===== src/rtl/shift_reg_pkg.sv =====
// Mode encoding and sizing helpers shared by the universal shift register
// and the controllers that drive it.
package shift_reg_pkg;

  typedef enum logic [1:0] {
    MODE_HOLD = 2'b00,
    MODE_SHL  = 2'b01,
    MODE_SHR  = 2'b10,
    MODE_LOAD = 2'b11
  } mode_e;

  function automatic int unsigned count_width(input int unsigned width);
    return (width > 1) ? $clog2(width) : 1;
  endfunction

  function automatic logic is_shift(input mode_e mode);
    return (mode == MODE_SHL) || (mode == MODE_SHR);
  endfunction

endpackage


===== src/rtl/universal_shift_register_if.sv =====
// Control/data bundle of the universal shift register; the rotate request
// exists only when SHIFT_REG_ROTATE_EN is defined.
interface universal_shift_register_if
  import shift_reg_pkg::*;
#(
  parameter int unsigned WIDTH = 8
);
  localparam int unsigned CW = count_width(WIDTH);

  mode_e            mode;
  logic             serial_in;
  logic [WIDTH-1:0] parallel_in;
`ifdef SHIFT_REG_ROTATE_EN
  logic             rotate;
`endif
  logic [WIDTH-1:0] stored_data;
  logic             serial_out_msb;
  logic             serial_out_lsb;
  logic [CW-1:0]    shift_count;
  logic             frame_done;

  modport master (
`ifdef SHIFT_REG_ROTATE_EN
    output rotate,
`endif
    output mode, serial_in, parallel_in,
    input  stored_data, serial_out_msb, serial_out_lsb, shift_count, frame_done
  );

  modport slave (
`ifdef SHIFT_REG_ROTATE_EN
    input  rotate,
`endif
    input  mode, serial_in, parallel_in,
    output stored_data, serial_out_msb, serial_out_lsb, shift_count, frame_done
  );

endinterface


===== src/rtl/shift_frame_counter.sv =====
// Counts shifts within a WIDTH-bit frame and pulses frame_done for the one
// cycle after the frame-completing shift; a load clears a partial frame.
module shift_frame_counter #(
  parameter int unsigned WIDTH = 8,
  parameter int unsigned CW    = 3
) (
  input  logic          clk,
  input  logic          reset,
  input  logic          shift,
  input  logic          clear,
  output logic [CW-1:0] count,
  output logic          frame_done
);

  localparam logic [CW-1:0] LAST = CW'(WIDTH - 1);

  always_ff @(posedge clk) begin
    if (reset || clear) begin
      count      <= '0;
      frame_done <= 1'b0;
    end else if (shift) begin
      if (count == LAST) begin
        count      <= '0;
        frame_done <= 1'b1;
      end else begin
        count      <= count + CW'(1);
        frame_done <= 1'b0;
      end
    end else begin
      frame_done <= 1'b0;
    end
  end

endmodule


===== src/rtl/universal_shift_register.sv =====
// WIDTH-bit hold/shift-left/shift-right/load register with serial taps and
// frame counter. Define SHIFT_REG_ROTATE_EN to add recirculating shifts.
module universal_shift_register
  import shift_reg_pkg::*;
#(
  parameter int unsigned      WIDTH       = 8,
  parameter logic [WIDTH-1:0] RESET_VALUE = '0
) (
  input logic                       clk,
  input logic                       reset,
  universal_shift_register_if.slave bus
);

  localparam int unsigned CW = count_width(WIDTH);

  logic [WIDTH-1:0] data;
  logic             in_left;
  logic             in_right;
  logic [CW-1:0]    count;
  logic             frame_done;

  always_comb begin
    in_left  = bus.serial_in;
    in_right = bus.serial_in;
`ifdef SHIFT_REG_ROTATE_EN
    // Rotation feeds back the bit leaving the opposite end.
    if (bus.rotate) begin
      in_left  = data[WIDTH-1];
      in_right = data[0];
    end
`endif
  end

  always_ff @(posedge clk) begin
    if (reset) begin
      data <= RESET_VALUE;
    end else begin
      case (bus.mode)
        MODE_SHL:  data <= {data[WIDTH-2:0], in_left};
        MODE_SHR:  data <= {in_right, data[WIDTH-1:1]};
        MODE_LOAD: data <= bus.parallel_in;
        default:   data <= data;
      endcase
    end
  end

  shift_frame_counter #(
    .WIDTH (WIDTH),
    .CW    (CW)
  ) u_frame_counter (
    .clk        (clk),
    .reset      (reset),
    .shift      (is_shift(bus.mode)),
    .clear      (bus.mode == MODE_LOAD),
    .count      (count),
    .frame_done (frame_done)
  );

  assign bus.stored_data    = data;
  assign bus.serial_out_msb = data[WIDTH-1];
  assign bus.serial_out_lsb = data[0];
  assign bus.shift_count    = count;
  assign bus.frame_done     = frame_done;

endmodule


===== src/flat_wrapper.sv =====
// flat-port wrapper written by rule: the top's interface ports become plain ports
module universal_shift_register_flat import shift_reg_pkg::*;
#(
  parameter int unsigned      WIDTH       = 8,
  parameter logic [WIDTH-1:0] RESET_VALUE = '0
)
  (clk, reset, bus_mode, bus_serial_in, bus_parallel_in, bus_stored_data, bus_serial_out_msb, bus_serial_out_lsb, bus_shift_count, bus_frame_done);
  universal_shift_register_if #(.WIDTH(WIDTH)) bus_i ();
  input logic clk;
  input logic reset;
  input wire logic [$bits(bus_i.mode)-1:0] bus_mode;
  input wire logic [$bits(bus_i.serial_in)-1:0] bus_serial_in;
  input wire logic [$bits(bus_i.parallel_in)-1:0] bus_parallel_in;
  output wire logic [$bits(bus_i.stored_data)-1:0] bus_stored_data;
  output wire logic [$bits(bus_i.serial_out_msb)-1:0] bus_serial_out_msb;
  output wire logic [$bits(bus_i.serial_out_lsb)-1:0] bus_serial_out_lsb;
  output wire logic [$bits(bus_i.shift_count)-1:0] bus_shift_count;
  output wire logic [$bits(bus_i.frame_done)-1:0] bus_frame_done;
  assign bus_i.mode = bus_mode;
  assign bus_i.serial_in = bus_serial_in;
  assign bus_i.parallel_in = bus_parallel_in;
  assign bus_stored_data = bus_i.stored_data;
  assign bus_serial_out_msb = bus_i.serial_out_msb;
  assign bus_serial_out_lsb = bus_i.serial_out_lsb;
  assign bus_shift_count = bus_i.shift_count;
  assign bus_frame_done = bus_i.frame_done;
  universal_shift_register #(.WIDTH(WIDTH), .RESET_VALUE(RESET_VALUE)) u_core (.clk(clk), .reset(reset), .bus(bus_i));
endmodule

===== config.mk =====
export PLATFORM = ihp-sg13g2
export DESIGN_NAME = universal_shift_register_flat
export DESIGN_NICKNAME = d
export VERILOG_FILES = /design/src/rtl/shift_reg_pkg.sv /design/src/rtl/universal_shift_register_if.sv /design/src/rtl/shift_frame_counter.sv /design/src/rtl/universal_shift_register.sv /design/src/flat_wrapper.sv
export SDC_FILE = /design/constraint.sdc
export NUM_CORES = 1
export LEC_CHECK = 0
export ABC_AREA = 1
export BUFFER_PORTS_ARGS = -buffer_cell sg13g2_buf_2
export CORE_AREA = 20 20 83 86
export DETAILED_ROUTE_END_ITERATION = 8
export DIE_AREA = 0 0 103 106
export PLACE_DENSITY_LB_ADDON = 0.05
export SLEW_MARGIN = 0
export SYNTH_ARGS = -nofsm -noshare
export SYNTH_HDL_FRONTEND = slang
export SYNTH_HIERARCHICAL = 1
export SYNTH_SLANG_ARGS = --single-unit

===== constraint.sdc =====
create_clock -name clk -period 1.18 [get_ports clk]
set_input_delay 0.118 -clock clk [delete_from_list [all_inputs] [get_ports clk]]
set_output_delay 0.118 -clock clk [all_outputs]
set_load 0.1 [all_outputs]

===== ihp-sg13g2_excerpts/config.mk =====
# From ihp-sg13g2/config.mk (excerpt)
# The design's config.mk overrides what is set with ?=.
export DONT_USE_CELLS += \
sg13g2_lgcp_1 \
sg13g2_sighold \
sg13g2_slgcp_1 \
sg13g2_dfrbp_2
export MIN_ROUTING_LAYER    ?= Metal2
export MAX_ROUTING_LAYER    ?= Metal5

===== ihp-sg13g2_excerpts/tech.lef =====
# From ihp-sg13g2/lef/sg13g2_tech.lef (excerpt)
LAYER Metal1
  TYPE ROUTING ;
  DIRECTION HORIZONTAL ;
  PITCH 0.42 ;
  WIDTH 0.16 ;
END Metal1
LAYER Metal2
  TYPE ROUTING ;
  DIRECTION VERTICAL ;
  PITCH 0.48 ;
  WIDTH 0.20 ;
END Metal2
LAYER Metal3
  TYPE ROUTING ;
  DIRECTION HORIZONTAL ;
  PITCH 0.42 ;
  WIDTH 0.20 ;
END Metal3
LAYER Metal4
  TYPE ROUTING ;
  DIRECTION VERTICAL ;
  PITCH 0.48 ;
  WIDTH 0.20 ;
END Metal4
LAYER Metal5
  TYPE ROUTING ;
  DIRECTION HORIZONTAL ;
  PITCH 0.42 ;
  WIDTH 0.20 ;
END Metal5
# From ihp-sg13g2/lef/sg13g2_stdcell.lef (excerpt)
SITE CoreSite
  CLASS CORE ;
  SIZE 0.48 BY 3.78 ;
END CoreSite

===== ihp-sg13g2_excerpts/setRC.tcl =====
# From ihp-sg13g2/setRC.tcl (excerpt)
# Resistance in kohm and capacitance in pF, per um of wire. Final timing uses extracted values instead.
set_layer_rc -layer Metal2 -resistance 2.53519E-03 -capacitance 1.69121E-04
set_layer_rc -layer Metal3 -resistance 1.54329E-03 -capacitance 1.82832E-04
set_layer_rc -layer Metal4 -resistance 6.31424E-04 -capacitance 1.66454E-04
set_layer_rc -layer Metal5 -resistance 6.84051E-04 -capacitance 8.57431E-05
set_wire_rc -signal -resistance 2.07259E-03 -capacitance 1.73072E-04
set_wire_rc -clock -resistance 2.48603E-03 -capacitance 1.44812E-04

===== ihp-sg13g2_excerpts/cells.lib =====
/* Excerpt of the cell library that the flow read, with its values unchanged. Cells: for some kinds
   of gate, the type with the most total area after synthesis (run 1). It also covers part of the
   worst setup path after synthesis (run 1). Some of that path's arcs have their delay table, with
   only the index points near the path's slews and loads. Further tables are examples, with their
   first few index points only. Everything else is left out. */
/* ihp-sg13g2/lib/sg13g2_stdcell_typ_1p20V_25C.lib */
library (sg13g2_stdcell_typ_1p20V_25C) {
  delay_model : table_lookup;
  capacitive_load_unit (1,pf);
  leakage_power_unit : "1pW";
  time_unit : "1ns";
  voltage_unit : "1V";
  nom_temperature : 25;
  nom_voltage : 1.2;
  operating_conditions (sg13g2_stdcell_typ_1p20V_25C) {
    process : 1;
    temperature : 25;
    voltage : 1.2;
  }
  power_lut_template (POWER_7x7ds1) {
    variable_1 : input_transition_time;
    variable_2 : total_output_net_capacitance;
  }
  lu_table_template (TIMING_DELAY_7x7ds1) {
    variable_1 : input_net_transition;
    variable_2 : total_output_net_capacitance;
  }
  power_lut_template (passive_POWER_7x1ds1) {
    variable_1 : input_transition_time;
  }
  cell (sg13g2_a21oi_1) {
    area : 9.072;
    cell_leakage_power : 114.477;
    pin (Y) {
      direction : "output";
      function : "!((A1*A2)+B1)";
    }
    pin (A1) {
      direction : "input";
      capacitance : 0.00301392;
    }
    pin (A2) {
      direction : "input";
      capacitance : 0.00304949;
    }
    pin (B1) {
      direction : "input";
      capacitance : 0.00287829;
    }
  }
  cell (sg13g2_buf_1) {
    area : 7.2576;
    pin (X) {
      direction : "output";
      function : "A";
      timing () {
        related_pin : "A";
        timing_sense : positive_unate;
        timing_type : combinational;
        cell_rise (TIMING_DELAY_7x7ds1) {
          index_1 ("0.174, 0.3294, 0.6408");
          index_2 ("0.039, 0.0648, 0.108, 0.18");
          values ( \
            "0.214343, 0.286279, 0.406452, 0.606907", \
            "0.246186, 0.317797, 0.437829, 0.63809", \
            "0.292117, 0.363637, 0.483223, 0.683356" \
          );
        }
      }
    }
    pin (A) {
      direction : "input";
      capacitance : 0.00226339;
    }
  }
  cell (sg13g2_dfrbpq_1) {
    area : 48.9888;
    cell_leakage_power : 510.516;
    pin (Q) {
      direction : "output";
      function : "IQ";
      timing () {
        related_pin : "CLK";
        timing_sense : non_unate;
        timing_type : rising_edge;
        cell_rise (TIMING_DELAY_7x7ds1) {
          index_1 ("0.0186, 0.0966");
          index_2 ("0.108, 0.18, 0.3");
          values ( \
            "0.456284, 0.655461, 0.98727", \
            "0.494267, 0.693571, 1.02603" \
          );
        }
      }
    }
    pin (CLK) {
      direction : "input";
      capacitance : 0.00276968;
      internal_power () {
        rise_power (passive_POWER_7x1ds1) {
          index_1 ("0.0186, 0.0966, 0.174");
          values ( \
            "0.0110468, 0.0106605, 0.0106869" \
          );
        }
      }
    }
    pin (D) {
      direction : "input";
      capacitance : 0.00141962;
    }
    pin (RESET_B) {
      direction : "input";
      capacitance : 0.00508666;
    }
    ff (IQ,IQN) {
      clear : "RESET_B'";
      clocked_on : "CLK";
      next_state : "D";
    }
  }
  cell (sg13g2_nand2_1) {
    area : 7.2576;
    cell_leakage_power : 81.2456;
    pin (Y) {
      direction : "output";
      function : "!(A*B)";
    }
    pin (A) {
      direction : "input";
      capacitance : 0.00288593;
    }
    pin (B) {
      direction : "input";
      capacitance : 0.00297812;
    }
  }
  cell (sg13g2_nor2_1) {
    area : 7.2576;
    cell_leakage_power : 82.9235;
    pin (Y) {
      direction : "output";
      function : "!(A+B)";
      internal_power () {
        related_pin : "B";
        rise_power (POWER_7x7ds1) {
          index_1 ("0.0186, 0.0966");
          index_2 ("0.001, 0.0234");
          values ( \
            "0.00214703, 0.00254861", \
            "0.00206685, 0.00230515" \
          );
        }
      }
    }
    pin (A) {
      direction : "input";
      capacitance : 0.00304068;
    }
    pin (B) {
      direction : "input";
      capacitance : 0.00291906;
    }
  }
}

=== After elaboration in Yosys (flattened, before gate mapping) ===
Cells that the tools add are included.

* Output and inout bits: 14
* Input port bits: 13
* Bits in registers: 12
* Word-level logic and storage cells: 16

* Reduce and logical (&&, ||, !) cells: 4
* Bitwise operators: 1
* Add/subtract/negate cells: 1
* Muxes and demuxes: 3
* Equal/unequal tests: 4

{| class="wikitable"
|+ Operators with widths
! cell !! count
|-
| one-hot mux 8 bit (3 select lines) || 1
|-
| equality test 2 bit, second input constant || 2
|-
| adder 3 x 1 -> 3 bit, second input constant || 1
|-
| equality test 3 bit, second input constant || 1
|-
| 2-to-1 mux 3 bit || 1
|-
| nonzero test 3 bit || 1
|-
| equality test 2 x 1 -> 1 bit, second input constant || 1
|-
| logical OR 1 bit || 2
|-
| OR reduction 2 bit || 1
|-
| 2-to-1 mux 1 bit || 1
|-
| NOT 1 bit || 1
|}

=== Depth between registers and ports, before layout ===
Gate-level depths: netlist (run 1).

* Word-level depth: 4
* Depth in mapped cells: 7
* Mapped depth without buffers: 6

=== Cells and area by module ===
The synthesis (run 1) kept the hierarchy.

{| class="wikitable"
|+ Modules (own cells, without submodules)
! module !! area each (sq um) !! cells an instance !! times used !! seq. area each (sq um)
|-
| universal_shift_register || 1079.6 || 86 || 1 || 391.9
|-
| shift_frame_counter || 337.5 || 21 || 1 || 196.0
|}

=== Worst setup path before layout (run 1) ===
No wires, ideal clock.

* Path type: flip-flop to output port
* From: register u_core.data[7] (netlist: u_core/bus.stored_data[7])
* To: output port bus_stored_data[7]
* Required time: 1062 ps
* Path buffers: 1
* Path slack: 180 ps
* Cell stages (with the launch flop): 2
* Arrival: 882 ps
* Path through: dfrbpq_1 > buf_1

{| class="wikitable"
|+ RTL lines
! element !! RTL line !! RTL
|-
| start, declared || universal_shift_register.sv:16 || <nowiki>logic [WIDTH-1:0] data;</nowiki>
|-
| start signal, assigned || universal_shift_register.sv:39 || <nowiki>MODE_SHL: data <= {data[WIDTH-2:0], in_left};</nowiki>
|-
| start signal, assigned || universal_shift_register.sv:40 || <nowiki>MODE_SHR: data <= {in_right, data[WIDTH-1:1]};</nowiki>
|-
| start signal, assigned || universal_shift_register.sv:41 || <nowiki>MODE_LOAD: data <= bus.parallel_in;</nowiki>
|-
| end, declared || flat_wrapper.sv:14 || <nowiki>output wire logic [$bits(bus_i.stored_data)-1:0] bus_stored_data;</nowiki>
|}

No word-level cell between the ends.

=== Worst setup path in the final report (run 1) ===
* From: register u_core.data[6] (netlist: u_core/bus.stored_data[6])
* To: output port bus_stored_data[6]

No word-level cell between the ends.

=== Use of the excerpt's cells after synthesis (run 1) ===
{| class="wikitable"
|+ Instances and area
! cell type !! count !! area of all instances (sq um)
|-
| dfrbpq_1 || 12 || 587.9
|-
| nor2_1 || 16 || 116.1
|-
| nand2_1 || 14 || 101.6
|-
| a21oi_1 || 11 || 99.8
|-
| buf_1 || 2 || 14.5
|-
| types not in the excerpt (12) || 52 || 497.1
|-
| all cells || 107 || 1417.0
|}

=== Cell delays on the worst setup path before layout (run 1) ===
No wires, ideal clock.

* Path type: flip-flop to output port
* Launch clock arrival: 0.0000 ns

{| class="wikitable"
|+ Arc by arc
! cell type !! pins !! edges !! input slew (ns) !! fanout !! load capacitance (pF) !! arc delay (ns) !! output arrival (ns)
|-
| dfrbpq_1 || CLK -> Q || rise -> rise || 0.0000 || 4 || 0.1088 || 0.4496 || 0.4496
|-
| buf_1 || A -> X || rise -> rise || 0.4457 || 1 || 0.1000 || 0.4326 || 0.8822
|}

* Arrival: 0.8822 ns
* Required time: 1.0620 ns
* Path slack: 0.1798 ns

==> flow_metrics.py, run 1 <==
metrics = {
    "outcome": {
        "status": "finished, final reports clean",
    },
    "pwr": {
        "power.leakage_nw": 131,
        "ir_worst_vdd_uv": 3440,
        "total_power_mw": 0.948,
        "p_per_area_nw_per_um2": 561,
    },
    "synth": {
        "syn_area_sq_um": 1420,
        "synth-seq-area-share_pct": 41.5,
        "syn_inst": 107,
        "yosysTopAreaCellShare_pct": 41.5,
        "synthTopCellsByCount": "16 x nor2_1, 14 x nand2_1, 12 x dfrbpq_1, 12 x inv_1, 11 x a21oi_1",
        "synth_most_common_cell": "nor2_1",
        "synth_warnings": 5,
        "synthFlopType": "dfrbpq_1",
        "synth_top_area_cell": "dfrbpq_1",
        "ys_seq_elements": 12,
        "synth.avg_cell_area_sq_um": 13.2,
        "synth_cell_types": 17,
        "synthTopCellsByArea": "dfrbpq_1 41%, nor2_1 8.2%, nand2_1 7.2%, a21oi_1 7.0%, nor2b_1 6.4%",
    },
    "sta": {
        "worst_slew_pin_slew_ns": 0.216,
        "rsz0062_at_grt": "false",
        "max_slew_margin_pct": 91.4,
        "drv_fanout": 0,
        "setup_viol": 0,
        "fin_tns_setup_ns": 0,
        "period_minus_slack_ns": 0.770,
        "skew_ns": 0.00926,
        "hold_viol": 0,
        "timing.final.crit_share_pct": 65.3,
        "max_clock_freq_mhz": 1300,
        "slew_viol_final": 0,
    },
    "clocking": {
        "cts_resized": 0,
        "hold_buffers": 0,
        "cts_buffer_depth": 2,
        "cts_made_buffers": 3,
        "h-tree-depth": 1,
        "clk_pin_slew_ns": 0.08,
        "clk_latency_ns": 0.17,
        "postCtsSetupBuffers": 0,
        "root_buffer": "buf_2",
        "cts_tree": "built",
        "clock_sinks": 12,
    },
    "global_route": {
        "grt_max_degree": 9,
        "antenna_found_initial": 0,
        "grt_pass1_vias": 728,
        "track_usage_pct": 3.84,
        "gr-total-overflow": 0,
        "grt_pass1_wl_mm": 4.52,
    },
    "floorplan": {
        "die-area_sq_um": 10900,
        "core-area_sq_um": 3770,
        "ios": 27,
        "fp.dieH_microns": 106,
        "fp-row-count": 16,
        "die_w_microns": 103,
        "tapCellCount": 0,
        "initial_core_util_pct": 37.5,
    },
    "worst_hold_path": {
        "hp-class": "in -> reg",
        "hold_path_depth": 3,
    },
    "route": {
        "postRouteWirelength_mm": 2.70,
        "drcViolationCount": 0,
        "vias": 681,
        "first_pass_iters": 2,
        "viasPerCell": 4.73,
        "detail_route.wl_per_cell_microns": 18.8,
        "drtAntennaViolNets": 0,
        "drt_iter0_markers": 27,
    },
    "critical_path": {
        "crit_arrival_ns": 0.65,
        "path_cells": "buf_2",
        "critPathMaxFanout": 4,
        "worst_path_max_delay_cell": "dfrbpq_1",
        "slowest_delay_ns": 0.24,
        "critPathRequiredTime_ns": 1.06,
        "cp-end-kind": "output port",
        "reg2regPathDepth": 6,
        "path_class": "reg -> out",
        "cp_num_cells": 1,
        "worst-path-buf-inv": 1,
        "crit_family": "flip-flops",
        "r2r_slack_ns": 0.54,
        "critPathLaunchType": "flop",
    },
    "placement": {
        "dp_hpwl_mm": 2.27,
        "place.gp.congestion": 0.502,
        "dp_cells": 141,
        "port_buffers": 26,
        "placed_cell_area_sq_um": 1660,
    },
    "cells_and_area": {
        "final_layout_size_suffix_gt1_share_pct": 28.5,
        "antenna_cells": 0,
        "design_area_sq_um": 1690,
        "areaGrowthSynthToFinish_pct": 19.2,
        "final_cells": 144,
        "final_nets": 159,
        "post-route-util_pct": 44.8,
    },
    "job": {
        "drv_cap": 0,
    },
}
per-layer routing:
layer | share of wire, % | global-route usage, % | wire length (microns) | vias up
Metal5 | 0 | 0 | 0 | -
Metal4 | 0 | 0 | 0 | 0
Metal3 | 48 | 6.29 | 1290 | 0
Metal2 | 52 | 9.56 | 1410 | 279
Metal1 | - | - | - | 402
cells by family after synthesis:
group                  count (synthesis)  synth area share, %
buffers and inverters                 19                 11.7
other                                  2                 1.02
AO/OA/AOI/OAI                         15                 9.60
flip-flops                            12                 41.5
XOR/XNOR                               1                 1.02
AND/OR/NAND/NOR                       58                 35.2
path summary, 6_finish.rpt:
| check | startpoint | endpoint |
|---|---|---|
| setup / recovery | u_core/bus.stored_data[6] | bus_stored_data[6] |
| hold / removal | reset | u_core/bus.stored_data[4] |
| setup reg to reg | u_core/bus.stored_data[4] | u_core/bus.stored_data[5] |
| hold reg to reg | u_core/u_frame_counter/count[2] | u_core/u_frame_counter/frame_done |
cell usage in the layout, fill, tap and decap left out:
cell type  synthesis  layout
a21oi_1           11      11
nor2_2             2       2
nand3_1            5       5
nand2_2            3       3
tiehi              2      12
nor2_1            16      16
nand2_1           14      14
xor2_1             1       1
nor2b_2            5       5
nor3_1             3       3
inv_2              2       2
dfrbpq_1          12      12
inv_1             12      12
buf_2              0      29
buf_1              2       3
nor2b_1           10      10
o21ai_1            4       4
cell type report:
type                            instances  area [sq um]
Fill cell                             264          2080
Multi-Input combinational cell         74           650
Sequential cell                        12           588
Timing Repair Buffer                   29           258
Tie cell                               12          87.1
Inverter                               14          79.8
Clock buffer                            3          27.2
flip-flops by register name, indices dropped and copies added, names as in the netlist:
register / count
u_core/u_frame_counter/frame_done: 1
u_core/u_frame_counter/count: 3
u_core/bus.stored_data: 8
power breakdown:
group | switching, mW | internal, mW
logic | 0.164 | 0.0609
clock network | 0.0846 | 0.0511
registers | 0.0134 | 0.574
total | 0.262 | 0.686
metrics by stage:
stage / worst slack [ns] / hold WS, ns
CTS: 0.373 / 0.186
finish: 0.410 / 0.192
detailed placement: 0.273 / 0.290
global placement: 0.289 / 0.289
floorplan: 0.180 / 0.233
global route: 0.324 / 0.173
Power figures use the tool's default switching activity.
==> run 2: changes to the inputs <==
==> constraint.sdc (replaced) <==
create_clock -name clk -period 0.8 [get_ports clk]
set_input_delay 0.08 -clock clk [delete_from_list [all_inputs] [get_ports clk]]
set_output_delay 0.08 -clock clk [all_outputs]
set_load 0.1 [all_outputs]
==> run 2 against run 1 <==
Net effect: utilization increased by 1.1 points; worst setup slack got worse by 0.33 ns; first-iteration DRC count increased to 3.9 times the previous value; worst hold slack got worse by 0.049 ns; count of clock-buffer cells in the layout increased by 1; non-clock buffer count increased by 2; sequential share of layout area increased by 0.14 points; clock skew decreased by 0.00052 ns; global-route usage about the same; register-to-register slack got worse by 0.36 ns; sequential power increased by 49%; cell area increased by 2.4%; largest cell class unchanged.
==> flow_metrics.py, run 2 (synthesis results as in run 1) <==
metrics = {
    "cells_and_area": {
        "fillers": 253,
        "final_layout_size_suffix_gt1_share_pct": 34.7,
        "seqCellArea_sq_um": 604,
        "layout_common_cells": "30 x buf_2, 16 x nor2_1, 14 x nand2_1",
        "design_area_sq_um": 1730,
        "multiInputGateArea_sq_um": 650,
        "largest_reg_flops": 8,
        "final_nets": 161,
        "layout_commonest_cell": "buf_2",
        "areaGrowthSynthToFinish_pct": 22.0,
        "final_cells": 147,
        "antenna_cells": 0,
    },
    "outcome": {
        "status": "finished, final reports clean",
    },
    "sta": {
        "drv_fanout": 0,
        "timing.final.crit_share_pct": 89.7,
        "setup_ws_ns": 0.0825,
        "max_clock_freq_mhz": 1390,
        "rsz0062_at_grt": "false",
        "skew_ns": 0.00874,
        "hold_viol": 0,
        "slew_viol_final": 0,
        "max_slew_margin_pct": 91.3,
        "period_minus_slack_ns": 0.718,
        "worst_slew_pin_slew_ns": 0.217,
        "setup_viol": 0,
        "fin_tns_setup_ns": 0,
    },
    "route": {
        "postRouteWirelength_mm": 2.75,
        "vias": 690,
        "drt_iter0_markers": 104,
        "wl_metal4_microns": 20,
        "wl_metal3_mm": 1.38,
        "drtAntennaViolNets": 0,
        "drcViolationCount": 0,
        "viasPerCell": 4.69,
        "drt-metal2-wl_mm": 1.35,
        "first_pass_iters": 4,
        "detail_route.wl_per_cell_microns": 18.7,
    },
    "critical_path": {
        "r2r_slack_ns": 0.18,
        "cp_num_cells": 1,
        "r2r-end": "u_core/bus.stored_data[2]",
        "critPathRequiredTime_ns": 0.72,
        "worst_path_max_delay_cell": "dfrbpq_1",
        "path_cells": "buf_2",
        "critPathMaxFanout": 4,
        "crit_family": "flip-flops",
        "critPathLaunchType": "flop",
        "crit_arrival_ns": 0.64,
        "slowest_delay_ns": 0.23,
        "path_class": "reg -> out",
        "reg2regPathDepth": 6,
        "cp-end-kind": "output port",
        "worst-path-buf-inv": 1,
        "reg2reg_from": "u_core/bus.stored_data[1]",
    },
    "placement": {
        "port_buffers": 26,
        "dp_hpwl_mm": 2.29,
        "dp_cells": 143,
        "placed_cell_area_sq_um": 1690,
        "place_ws_ns": 0.0243,
        "place.gp.congestion": 0.493,
    },
    "clocking": {
        "cts_resized": 0,
        "clk_pin_slew_ns": 0.08,
        "hold_buffers": 0,
        "clk_latency_ns": 0.17,
        "cts_buffer_depth": 2,
        "root_buffer": "buf_2",
        "clock_sinks": 12,
        "cts_tree": "built",
        "cts_made_buffers": 3,
        "postCtsSetupBuffers": 0,
        "h-tree-depth": 1,
    },
    "floorplan": {
        "fp.dieH_microns": 106,
        "tapCellCount": 0,
        "die_w_microns": 103,
        "core-area_sq_um": 3770,
        "ios": 27,
        "fp-row-count": 16,
        "die-area_sq_um": 10900,
        "initial_core_util_pct": 37.5,
    },
    "pwr": {
        "p_per_area_nw_per_um2": 830,
        "power.leakage_nw": 132,
        "total_power_mw": 1.43,
        "ir_worst_vdd_uv": 5490,
    },
    "worst_hold_path": {
        "min_from": "reset",
        "hp-class": "in -> reg",
        "hold_path_depth": 3,
        "min_to": "u_core/bus.stored_data[2]",
    },
    "global_route": {
        "grt_pass1_wl_mm": 4.49,
        "antenna_found_initial": 0,
        "gr-total-overflow": 0,
        "grt_max_degree": 9,
        "grt_pass1_vias": 784,
        "track_usage_pct": 3.81,
    },
    "job": {
        "drv_cap": 0,
    },
}
-- run 2: changes by cell type in the layout (fill, tap and decap cells not counted) --
cell and change:
dfrbpq_1 -9, buf_2 +1, dfrbpq_2 +9, buf_1 +2
-- run 2: metal layers --
layer,up-vias,part of all wire [%],GRT usage [%]
Metal5,-,0,0
Metal4,0,0.73,0
Metal3,4,50,6.65
Metal2,283,49,8.92
Metal1,403,-,-
-- run 2: layout make-up --
class                           count  area share [%]
Clock buffer                        4            1.99
Tie cell                           12            5.04
Sequential cell                    12            34.9
Multi-Input combinational cell     74            37.6
Timing Repair Buffer               31            15.8
Inverter                           14            4.62
-- run 2: report_power, final --
part	switching (mW)	internal [mW]	total (mW)
clock	0.136	0.0895	0.225
sequential	0.0206	0.855	0.876
combinational	0.241	0.0921	0.333
-- run 2: worst max path at each step --
stage / startpoint / slack (ns) / end
2_1_floorplan: u_core/bus.stored_data[7] / -0.06 / bus_stored_data[7]
3_3_place_gp: bus_mode[1] / 0.04 / u_core/u_frame_counter/count[2]
3_5_place_dp: bus_mode[1] / 0.02 / u_core/u_frame_counter/count[2]
4_1_cts: u_core/bus.stored_data[7] / 0.06 / bus_serial_out_msb
5_1_grt: u_core/bus.stored_data[7] / 0.01 / bus_serial_out_msb
6_report: u_core/bus.stored_data[7] / 0.08 / bus_stored_data[7]
-- run 2: stage by stage --
stage                     utilization, %  hold slack, ns
after CTS                           45.8           0.149
after floorplan                        -           0.195
final                               45.8           0.143
after detailed placement            44.9           0.280
after global routing                45.8           0.143
after global placement              44.9           0.283
==> run 3: changes to the inputs <==
--- a/config.mk
+++ b/config.mk
@@ -14,5 +14,4 @@
 export SLEW_MARGIN = 0
 export SYNTH_ARGS = -nofsm -noshare
 export SYNTH_HDL_FRONTEND = slang
-export SYNTH_HIERARCHICAL = 1
 export SYNTH_SLANG_ARGS = --single-unit
==> run 3 against run 2 <==
Net effect: power fell by 3.8%; non-clock buffer count fell by 1; combinational power fell by 11%; die area did not move; critical path depth did not move; sequential share of layout area rose by 3.0 points; final cell count fell by 11%.
==> flow_metrics.py, run 3 <==
metrics = {
    "synth": {
        "synth_top_area_cell": "dfrbpq_1",
        "syn_inst": 92,
        "syn_area_sq_um": 1310,
        "yosysTopAreaCellShare_pct": 44.8,
        "synth-seq-area-share_pct": 44.8,
        "synth_warnings": 1,
        "synthTopCellsByCount": "27 x a21oi_1, 16 x nand2_1, 12 x dfrbpq_1, 12 x inv_1, 9 x o21ai_1",
        "synthFlopType": "dfrbpq_1",
        "synth_most_common_cell": "a21oi_1",
        "synth_cell_types": 17,
        "synth.avg_cell_area_sq_um": 14.3,
        "ys_seq_elements": 12,
        "synthTopCellsByArea": "dfrbpq_1 45%, a21oi_1 19%, nand2_1 8.8%, o21ai_1 6.2%, inv_1 5.0%",
    },
    "clocking": {
        "postCtsSetupBuffers": 0,
        "cts_buffer_depth": 2,
        "clock_sinks": 12,
        "cts_tree": "built",
        "cts_resized": 0,
        "cts_made_buffers": 3,
        "root_buffer": "buf_2",
        "hold_buffers": 0,
        "clk_pin_slew_ns": 0.07,
        "h-tree-depth": 1,
        "clk_latency_ns": 0.17,
    },
    "critical_path": {
        "worst_path_max_delay_cell": "dfrbpq_1",
        "path_cells": "buf_2",
        "path_class": "reg -> out",
        "slowest_delay_ns": 0.24,
        "cp-end-kind": "output port",
        "crit_arrival_ns": 0.65,
        "crit_family": "flip-flops",
        "critPathRequiredTime_ns": 0.72,
        "critPathLaunchType": "flop",
        "worst-path-buf-inv": 1,
        "critPathMaxFanout": 4,
    },
    "sta": {
        "setup_ws_ns": 0.0745,
        "setup_viol": 0,
        "drv_fanout": 0,
        "skew_ns": 0.00389,
        "worst_slew_pin_slew_ns": 0.216,
        "holdWs_ns": 0.0482,
        "max_slew_margin_pct": 91.4,
        "period_minus_slack_ns": 0.725,
        "hold_viol": 0,
        "timing.final.crit_share_pct": 90.7,
        "max_clock_freq_mhz": 1380,
        "slew_viol_final": 0,
        "rsz0062_at_grt": "false",
    },
    "cells_and_area": {
        "final_layout_size_suffix_gt1_share_pct": 34.4,
        "areaGrowthSynthToFinish_pct": 21.7,
        "final_nets": 146,
        "largest_reg_flops": 8,
        "post-route-util_pct": 42.4,
        "layout_common_cells": "30 x buf_2, 27 x a21oi_1, 16 x nand2_1",
        "final_cells": 131,
        "antenna_cells": 0,
        "layout_commonest_cell": "buf_2",
    },
    "pwr": {
        "ir_worst_vdd_uv": 3700,
        "power.leakage_nw": 138,
        "p_per_area_nw_per_um2": 863,
    },
    "route": {
        "drt_iter0_markers": 23,
        "drtAntennaViolNets": 0,
        "first_pass_iters": 2,
        "drcViolationCount": 0,
        "vias": 662,
        "detail_route.wl_per_cell_microns": 21.2,
        "postRouteWirelength_mm": 2.78,
        "viasPerCell": 5.05,
    },
    "global_route": {
        "antenna_found_initial": 0,
        "gr-total-overflow": 0,
        "grt_max_degree": 9,
        "track_usage_pct": 3.83,
        "grt_pass1_vias": 742,
        "grt_pass1_wl_mm": 4.56,
    },
    "floorplan": {
        "initial_core_util_pct": 34.8,
        "fp-row-count": 16,
        "die_w_microns": 103,
        "tapCellCount": 0,
        "die-area_sq_um": 10900,
        "fp.dieH_microns": 106,
        "ios": 27,
        "core-area_sq_um": 3770,
    },
    "outcome": {
        "status": "finished, final reports clean",
    },
    "placement": {
        "place.gp.congestion": 0.512,
        "dp_cells": 128,
        "port_buffers": 26,
        "place_ws_ns": 0.0821,
        "dp_hpwl_mm": 2.21,
    },
    "worst_hold_path": {
        "hp-class": "in -> reg",
    },
    "job": {
        "drv_cap": 0,
    },
}
==> run 3: changes by cell type in the layout (fill, tap and decap cells not counted), moves of 3 or more <==
cell     previous run  this run
a21oi_1            11        27
nor2_1             16         1
nor2b_1            10         0
nor2b_2             5         0
o21ai_1             4         9
nand3_1             5         1
nor3_1              3         0
==> run 3: final cells by class <==
cell class	instances	area [sq um]
Clock buffer	3	27.2
Fill cell	265	2180
Inverter	15	87.1
Multi-Input combinational cell	59	524
Sequential cell	12	606
Tie cell	12	87.1
Timing Repair Buffer	30	267
==> run 3: path summary, 6_finish.rpt <==
check                                                startpoint                                 to  slack [ns]  cells after the start
worst max-delay path                  u_core.bus.stored_data[7]                 bus_stored_data[7]        0.07                      1
worst min-delay path                                      reset  u_core.u_frame_counter.frame_done        0.05                      2
worst max register to register  u_core.u_frame_counter.count[0]    u_core.u_frame_counter.count[2]        0.19                      5
worst min register to register  u_core.u_frame_counter.count[2]  u_core.u_frame_counter.frame_done        0.33                      2
==> run 3: per-stage QoR <==
stage / instance area (sq um) / setup TNS [ns] / total power [mW]
CTS: 1600 / 0 / 1.39
global placement: 1570 / 0 / 1.19
global route: 1600 / 0 / 1.44
finish: 1600 / 0 / 1.38
detailed placement: 1570 / 0 / 1.19
floorplan: 1420 / -0.0556 / 1.13
==> run 3: logic make-up (layout without fill, tap and decap cells) <==
kind of cell              after synthesis  count (layout)  share of synthesized area [%]
and+or+nand+nor                        21              21                           12.8
AOI/OAI and AO/OA                      36              36                           24.9
other                                   1              12                          0.552
buffers and inverters                  20              48                           14.8
xor gates and xnor gates                2               2                           2.21
DFF                                    12              12                           44.8
==> run 3: routing by layer <==
| layer | wire [microns] | GRT usage, % | up-vias |
|---|---|---|---|
| Metal4 | 0 | 0 | 0 |
| Metal5 | 0 | 0 | - |
| Metal3 | 1370 | 6.48 | 0 |
| Metal1 | - | - | 372 |
| Metal2 | 1410 | 9.24 | 290 |
==> run 3: report_power, final <==
group | internal (mW) | total, mW | switching, mW
clock network | 0.0755 | 0.205 | 0.130
logic | 0.0700 | 0.295 | 0.225
registers | 0.855 | 0.879 | 0.0239
